===== src/rtl/aes_pkg.sv =====
// Shared AES definitions: sizes, Rcon constants, round/word types and GF(2^8) helpers.
package aes_pkg;

  localparam int unsigned AES_NR     = 10;
  localparam int unsigned AES_KEY_W  = 128;
  localparam int unsigned AES_WORD_W = 32;

  localparam logic [7:0] RCON_INIT  = 8'h01;
  localparam logic [7:0] XTIME_POLY = 8'h1b;

  typedef logic [3:0]            round_t;
  typedef logic [AES_WORD_W-1:0] word_t;

  typedef enum logic {EMPTY, READY} ks_state_t;

  function automatic logic [7:0] xtime(input logic [7:0] b);
    return {b[6:0], 1'b0} ^ (b[7] ? XTIME_POLY : 8'h00);
  endfunction

  // Shift-and-add multiply in GF(2^8) modulo x^8+x^4+x^3+x+1.
  function automatic logic [7:0] gf_mul(input logic [7:0] a, input logic [7:0] b);
    logic [7:0] p;
    logic [7:0] aa;
    p  = '0;
    aa = a;
    for (int unsigned i = 0; i < 8; i++) begin
      if (b[i]) p = p ^ aa;
      aa = xtime(aa);
    end
    return p;
  endfunction

endpackage


===== src/rtl/aes_sbox.sv =====
// Combinational AES forward S-box: multiplicative inverse followed by the affine map.
module aes_sbox
  import aes_pkg::*;
(
  input  logic [7:0] data,
  output logic [7:0] sub
);

  logic [7:0] x2, x3, x6, x12, x15, x30, x60, x120, x240, inv;

  // Inverse computed as data^254 (maps 0 to 0 as required).
  assign x2   = gf_mul(data, data);
  assign x3   = gf_mul(x2, data);
  assign x6   = gf_mul(x3, x3);
  assign x12  = gf_mul(x6, x6);
  assign x15  = gf_mul(x12, x3);
  assign x30  = gf_mul(x15, x15);
  assign x60  = gf_mul(x30, x30);
  assign x120 = gf_mul(x60, x60);
  assign x240 = gf_mul(x120, x120);
  assign inv  = gf_mul(gf_mul(x240, x12), x2);

  assign sub = inv
             ^ {inv[6:0], inv[7]}
             ^ {inv[5:0], inv[7:6]}
             ^ {inv[4:0], inv[7:5]}
             ^ {inv[3:0], inv[7:4]}
             ^ 8'h63;

endmodule


===== src/rtl/aes_key_schedule.sv =====
// On-the-fly AES-128 key expansion: holds one round key plus Rcon and steps on advance.
module aes_key_schedule
  import aes_pkg::*;
#(
  parameter int unsigned KEY_W      = AES_KEY_W,
  parameter int unsigned LAST_ROUND = AES_NR
) (
  input  logic             clk,
  input  logic             rst_n,
  input  logic             load,
  input  logic [KEY_W-1:0] key_in,
  input  logic             advance,
  input  logic [3:0]       round_chk,
  input  logic             clr_err,
  output logic [KEY_W-1:0] round_key,
  output logic [3:0]       key_round,
  output logic             key_valid,
  output logic             last_key,
  output logic             sync_err
);

  localparam round_t LAST = round_t'(LAST_ROUND);

  ks_state_t  state;
  logic [7:0] rcon;
  word_t      w0, w1, w2, w3, sub_rot, temp, n0, n1, n2, n3;
  round_t     next_round;
  logic       at_last, err_set;

  assign w0 = round_key[127:96];
  assign w1 = round_key[95:64];
  assign w2 = round_key[63:32];
  assign w3 = round_key[31:0];

  // SubWord(RotWord(w3)): byte lanes already rotated at the S-box inputs.
  aes_sbox u_sbox0 (.data(w3[23:16]), .sub(sub_rot[31:24]));
  aes_sbox u_sbox1 (.data(w3[15:8]),  .sub(sub_rot[23:16]));
  aes_sbox u_sbox2 (.data(w3[7:0]),   .sub(sub_rot[15:8]));
  aes_sbox u_sbox3 (.data(w3[31:24]), .sub(sub_rot[7:0]));

  assign temp = sub_rot ^ {rcon, 24'h0};
  assign n0   = w0 ^ temp;
  assign n1   = w1 ^ n0;
  assign n2   = w2 ^ n1;
  assign n3   = w3 ^ n2;

  assign next_round = key_round + 4'd1;
  assign at_last    = (key_round == LAST);
  assign key_valid  = (state == READY);

  // The final-round strobe from the controller is expected and must not flag drift.
  assign err_set = advance && !load &&
                   ((state == EMPTY) ||
                    ((round_chk != key_round) && !(at_last && (round_chk == LAST))));

  always_ff @(posedge clk or negedge rst_n) begin
    if (!rst_n) begin
      state     <= EMPTY;
      round_key <= '0;
      key_round <= '0;
      rcon      <= RCON_INIT;
      last_key  <= 1'b0;
      sync_err  <= 1'b0;
    end else begin
      if (load) begin
        state     <= READY;
        round_key <= key_in;
        key_round <= '0;
        rcon      <= RCON_INIT;
        last_key  <= 1'b0;
      end else if (advance && (state == READY) && !at_last) begin
        round_key <= {n0, n1, n2, n3};
        key_round <= next_round;
        rcon      <= xtime(rcon);
        last_key  <= (next_round == LAST);
      end

      if (err_set)      sync_err <= 1'b1;
      else if (clr_err) sync_err <= 1'b0;
    end
  end

endmodule


===== config.mk =====
export PLATFORM = asap7
export DESIGN_NAME = aes_key_schedule
export DESIGN_NICKNAME = d
export VERILOG_FILES = /design/src/rtl/aes_pkg.sv /design/src/rtl/aes_sbox.sv /design/src/rtl/aes_key_schedule.sv
export SDC_FILE = /design/constraint.sdc
export NUM_CORES = 2
export LEC_CHECK = 0
export ABC_CLOCK_PERIOD_IN_PS = 2090
export BUFFER_PORTS_ARGS = -buffer_cell BUFx2_ASAP7_75t_R
export CORE_ASPECT_RATIO = 1.75
export CORE_UTILIZATION = 55
export CORNER = TC
export CTS_CLUSTER_DIAMETER = 40
export CTS_CLUSTER_SIZE = 28
export DETAILED_ROUTE_END_ITERATION = 16
export PLACE_DENSITY_LB_ADDON = 0.2
export SKIP_LAST_GASP = 1
export SLEW_MARGIN = 10
export SYNTH_ARGS = -nofsm -noshare
export SYNTH_HDL_FRONTEND = slang
export SYNTH_SLANG_ARGS = --single-unit

===== constraint.sdc =====
# times in ps, capacitances in fF
create_clock -name clk -period 2090 [get_ports clk]
set_input_delay 418 -clock clk [delete_from_list [all_inputs] [get_ports clk]]
set_output_delay 418 -clock clk [all_outputs]
set_load 5 [all_outputs]

Word level (Yosys, flattened, before mapping)

Cells that the tools add are included.

Flip-flop bits (word level): 143
Bits of input ports: 137
Output and inout port bits: 135

Add/subtract/negate cells: 1
Equal/unequal tests: 4
Multiplexer cells: 671
Bitwise operators: 643
Reduce and logical (&&, ||, !) cells: 12

Operators with widths:

| cell                  | count |
|---|---|
| $xor A8 B8 Y8         | 632 |
| $mux W8               | 354 |
| $mux W5               | 309 |
| $mux W128             | 2 |
| $xor A32 B32 Y32      | 5 |
| $not A4 Y4            | 4 |
| $eq A4 B4 Y1 const B  | 3 |
| $mux W4               | 2 |
| $xor A8 B5 Y8         | 1 |
| $logic_and A1 B1 Y1   | 6 |
| $add A4 B1 Y4 const B | 1 |
| $mux W1               | 4 |
| $ne A4 B4 Y1          | 1 |
| $reduce_bool A2 Y1    | 2 |
| $logic_not A1 Y1      | 3 |
| $logic_or A1 B1 Y1    | 1 |
| $not A1 Y1            | 1 |

Longest topological paths before layout

Depth in word-level cells: 188
Gate-level depth with buffers: 67

Hierarchy

Synthesis repeated with hierarchy kept, for this count alone.

Cells, all modules: 7,052
Area, all modules: 855.044 um^2

By module, submodules not included:

| module           | instances | cells an instance | area an instance (um^2) | sequential area each (um^2) |
|---|---|---|---|---|
| aes_sbox         | 4         | 1,520             | 178.372                 | 0.000 |
| aes_key_schedule | 1         | 972               | 141.557                 | 54.208 |

Least setup slack after synthesis

Ideal clock, no wire load.

Path kind: register to register
Start: reg round_key[30]
End: reg round_key[38]
Setup time: 18.8 ps
Arrival: 2,074.6 ps
Required time: 2,071.2 ps
Setup slack: -3.4 ps
Cell stages (with the launch flop): 64
Buffers on the path: 5
Period minus slack after synthesis: 2,093.4 ps
Cells stage by stage: DFFASRHQNx1 > XOR2x2 > XNOR2x2 > OR3x1 > AND4x2 > OR3x1 > BUFx6f > AO21x1 > BUFx6f > AND3x1 > OR5x2 > AO21x1 > BUFx6f > NAND2x2 > BUFx6f > XNOR2x1 > XNOR2x2 > XNOR2x1 > [28 not listed] > AND4x2 > OAI22x1 > AND2x2 > XNOR2x1 > XNOR2x2 > XOR2x2 > XNOR2x1 > XNOR2x1 > AND2x2 > XNOR2x2 > XNOR2x2 > XNOR2x1 > XOR2x2 > XNOR2x1 > AND2x2 > XNOR2x2 > NAND2x1 > OA21x2

Longest elaborated chain between the ends: 180
Elaborated cells on any way between the ends: 326
Those cells by class: mux (163); bitwise (163)

Ends and longest elaborated chain:

| item                                     | RTL line                     | text |
|---|---|---|
| from (decl)                              | aes_key_schedule.sv:15       | `output logic [KEY_W-1:0] round_key,` |
| from (signal assigned)                   | aes_key_schedule.sv:67       | `round_key <= key_in;` |
| from (signal assigned)                   | aes_key_schedule.sv:72       | `round_key <= {n0, n1, n2, n3};` |
| $xor A8 B8 Y8 or $mux W8 (tied branches) | aes_pkg.sv:17, aes_pkg.sv:27 |  |
| $xor A8 B8 Y8                            | aes_pkg.sv:27                | `if (b[i]) p = p ^ aa;` |
| $mux W8                                  | aes_pkg.sv:27                |  |
| $xor A8 B8 Y8                            | aes_pkg.sv:27                |  |
| $mux W8                                  | aes_pkg.sv:27                |  |
| $xor A8 B8 Y8                            | aes_pkg.sv:27                |  |
| $mux W8                                  | aes_pkg.sv:27                |  |
| $xor A8 B8 Y8                            | aes_pkg.sv:27                |  |
| [164 not listed]                         | -                            |  |
| $xor A8 B8 Y8 *                          | aes_sbox.sv:27               | `^ {inv[3:0], inv[7:4]}` |
| $not A4 Y4 (no source line) *            | -                            |  |
| $xor A32 B32 Y32 *                       | aes_key_schedule.sv:41       | `assign temp = sub_rot ^ {rcon, 24'h0};` |
| $xor A32 B32 Y32 *                       | aes_key_schedule.sv:42       | `assign n0 = w0 ^ temp;` |
| $xor A32 B32 Y32 *                       | aes_key_schedule.sv:43       | `assign n1 = w1 ^ n0;` |
| $xor A32 B32 Y32 *                       | aes_key_schedule.sv:44       | `assign n2 = w2 ^ n1;` |
| $mux W128 *                              | aes_key_schedule.sv:71       | `end else if (advance && (state == READY) && !at_last) begin` |
| $mux W128 *                              | aes_key_schedule.sv:65       | `if (load) begin` |

Mark *: on every way between the ends. The rest lies on a longest branch, timed or not. The select of a mux whose other input is x is not followed.
A chain may end at the register's enable or synchronous reset.

Worst setup path after layout

Start: reg round_key[23]
End: reg round_key[58]

Longest elaborated chain between the ends: 179
Elaborated cells on any way between the ends: 325
Those cells by class: mux (163); bitwise (162)

Ends and longest elaborated chain:

| item                                     | RTL line                     | text |
|---|---|---|
| $mux W5 or $mux W8 (tied branches)       | aes_pkg.sv:17, aes_pkg.sv:27 |  |
| $xor A8 B8 Y8, on equally long branches  | aes_pkg.sv:17, aes_pkg.sv:27 |  |
| $xor A8 B8 Y8 or $mux W8 (tied branches) | aes_pkg.sv:27                |  |
| $mux W8 or $xor A8 B8 Y8 (tied branches) | aes_pkg.sv:27                |  |
| $xor A8 B8 Y8 or $mux W8 (tied branches) | aes_pkg.sv:27                |  |
| $mux W8 or $xor A8 B8 Y8 (tied branches) | aes_pkg.sv:27                |  |
| $xor A8 B8 Y8 or $mux W8 (tied branches) | aes_pkg.sv:27                |  |
| $mux W8 or $xor A8 B8 Y8 (tied branches) | aes_pkg.sv:27                |  |
| [163 not listed]                         | -                            |  |
| $xor A8 B8 Y8                            | aes_sbox.sv:26               | `^ {inv[4:0], inv[7:5]}` |
| $xor A8 B8 Y8 *                          | aes_sbox.sv:27               |  |
| $xor A32 B32 Y32 *                       | aes_key_schedule.sv:41       |  |
| $xor A32 B32 Y32 *                       | aes_key_schedule.sv:42       |  |
| $xor A32 B32 Y32 *                       | aes_key_schedule.sv:43       |  |
| $xor A32 B32 Y32 *                       | aes_key_schedule.sv:44       |  |
| $mux W128 *                              | aes_key_schedule.sv:71       |  |
| $mux W128 *                              | aes_key_schedule.sv:65       |  |

Marked as above.

==> results.yml <==
global_route:
  grt_pass1_wl_um: 33700
  overflow: 0
  grt_max_degree: 121
  track_usage_pct: 15.6
  grt_pass1_vias: 60100
sta:
  min_period_over_period_pct: 101
  slew-limit-headroom_pct: 5.85
  tightest_slew_ps: 301
  finalHoldViolCount: 0
  max_freq_mhz: 474
  setup_tns_ps: -326
  final_max_slew_viol_count: 0
  fin_worst_skew_ps: 17.7
  fin_ws_ps: -18.8
  min_period_ps: 2109
  grt_setup_unrepaired: "yes"
  setup_violations: 30
yosys:
  yosys_most_used_dff: "DFFASRHQNx1"
  synthArstFlopShare_pct: 100
  synth.distinct_cells: 66
  yosysWarnings: 1
  postSynthCellCount: 6819
  netlist.top_cell.by_area: "XNOR2x2"
  yosys-top-cells-area: "XNOR2x2 (29%), AND2x2 (8.2%), DFFASRHQNx1 (6.4%)"
  avgSynthCellArea_um2: 0.123
  seq_area_frac_synth_pct: 6.44
  yosysTopAreaCellShare_pct: 28.8
  syn-cell-area_um2: 841
  ys_ff_latch: 143
min_path:
  min_path_type: "register to register"
  hold_path_depth: 2
worst_setup_path:
  crit_top_cell: "XNOR2x2"
  critical_path_buf_inv_count: 7
  path_class: "register to register"
  cp-start-kind: "register"
  crit_fanout: 8
  cp.depth: 64
  path_delay_family: "XOR/XNOR gates"
  r2r_cells: 64
  cp.arrival_ps: 2151
  worst_path_largest_cell_delay_ps: 76
  worstPathRequired_ps: 2132
  cp_slowest_cell: "DFFASRHQNx1"
  endpoint_kind: "register"
cts:
  cts_buffer_depth: 2
  clockRootBuffer: "BUFx16f"
  clkLatencyLatePin_ps: 75
  cts_tree: "done"
  cts.sinks: 143
  htree_levels: 4
  clk_pin_slew_ps: 15
  cts_buffers: 17
placed_design:
  place_worst_setup_slack_ps: -23.9
  place_area_um2: 926
  portBuffers: 271
  place_inst: 8251
  dp_hpwl_um: 19000
  place.gp.congestion: 0.660
outcome:
  status: "complete, but fails checks"
  failed_checks: "negative setup slack"
layout:
  layout-drive-gt1-share_pct: 61.3
  final_area_um2: 966
  final_cell_mix: "XNOR2x2 (1511), BUFx3 (959), AND2x2 (771), NAND2x1 (415), AO21x1 (413)"
  n_antenna_cell: 0
  area_growth_pct: 14.8
  final_common_cell: "XNOR2x2"
  instances_no_fill: 8518
  layout.nets: 8164
detailed_routing:
  vias: 66200
  first_pass_iters: 7
  drtIter0Drc: 1082
  wl_per_cell_um: 2.70
  route.detailed.drc: 0
  detail-route-antenna-nets: 0
  via_per_inst: 7.77
  drt_wl_total_um: 23000
floorplan:
  die_w_um: 31.6
  initial_utilization_pct: 55.3
  row_count: 191
  die-area_um2: 1700
  io_pins: 272
  die_h_um: 53.7
  coreArea_um2: 1520
job:
  drv_cap: 0
## flip-flops by register name, summed over array words and instances, names as in the netlist
name	flops
round_key	128
rcon	8
key_round	4
key_valid	1
last_key	1
sync_err	1
## routing by layer
| metal | global-route usage (%) | wire (um) | vias up |
|---|---|---|---|
| M4 | 2.79 | 2080 | 391 |
| M7 | 0 | 4 | - |
| M3 | 38.5 | 13300 | 3787 |
| M5 | 3.24 | 725 | 6 |
| M1 | - | - | 25000 |
| M2 | 29.8 | 6920 | 37000 |
| M6 | 0 | 5 | 2 |
## what timing repair did
item	4_1_cts	5_1_grt
setup buffers	56	169
setup endpoints to repair	45	120
hold buffers	0	0
gates cloned	4	6
resized for setup	36	140
pin swaps	106	364
## worst paths after layout
path | from | to | slack (ps)
setup / recovery | round_key[23]$_DFFE_PN0P_ | round_key[58]$_DFFE_PN0P_ | -19
hold / removal | sync_err$_DFFE_PN0P_ | sync_err$_DFFE_PN0P_ | 72
setup reg to reg | round_key[23]$_DFFE_PN0P_ | round_key[58]$_DFFE_PN0P_ | -19
hold reg to reg | sync_err$_DFFE_PN0P_ | sync_err$_DFFE_PN0P_ | 72
max in group asynchronous | rst_n | rcon[0]$_DFFE_PN1P_ | 1535
min in group asynchronous | rst_n | round_key[107]$_DFFE_PN0P_ | 366
## metrics by stage
stage          utilization [%]  hold slack (ps)
6_report                  63.5             72.0
5_1_grt                   63.5             73.3
4_1_cts                   62.1             71.7
3_5_place_dp              60.9             71.6
3_3_place_gp              60.9             68.4
2_1_floorplan                -             65.8
## final cells by class
class,count,area (um^2)
Clock buffer,19,7.73
Clock inverter,13,2.62
Fill cell,8258,555
Inverter,308,13.7
Multi-Input combinational cell,6010,738
Sequential cell,143,54.2
Tap cell,478,13.9
Tie cell,143,6.25
Timing Repair Buffer,1404,129
## cell families (layout without fill, tap and decap cells)
| kind of cell | after synthesis | after routing | share of synthesized area (%) |
|---|---|---|---|
| flip-flops | 143 | 143 | 6.44 |
| AO/OA/AOI/OAI | 1577 | 1577 | 21.6 |
| XOR/XNOR | 1998 | 2002 | 38.5 |
| adder cells (fa/ha/maj) | 4 | 4 | 0.0624 |
| buffers and inverters | 669 | 1744 | 6.40 |
| AND/OR/NAND/NOR | 2427 | 2427 | 27.0 |
| other | 1 | 143 | 0.00520 |
## worst register-to-register path, delay by kind of cell (launching register included)
kind,cells,stage delay [ps]
AO/OA/AOI/OAI,17,552
XOR/XNOR,25,797
buffers and inverters,7,167
AND/OR/NAND/NOR,15,486
flip-flops,1,76
## synth_stat cells (40+ instances only)
cell            n
AND2x2        788
AND3x1        278
AND4x1         54
AO21x1        432
AO32x1         52
AOI211x1       40
AOI21x1       126
BUFx2         143
BUFx3          61
BUFx6f         51
BUFx8          72
DFFASRHQNx1   143
INVx1         299
NAND2x1       425
NAND3x1        70
NOR2x1        198
OA211x2       147
OA21x2        362
OAI21x1       146
OR2x2          93
OR3x1         297
OR4x1          49
XNOR2x1       237
XNOR2x2      1511
XOR2x2        239
Power is left out: the tool's default activity adds up to more than one toggle a clock period on the data nets, which glitch-free logic cannot reach.
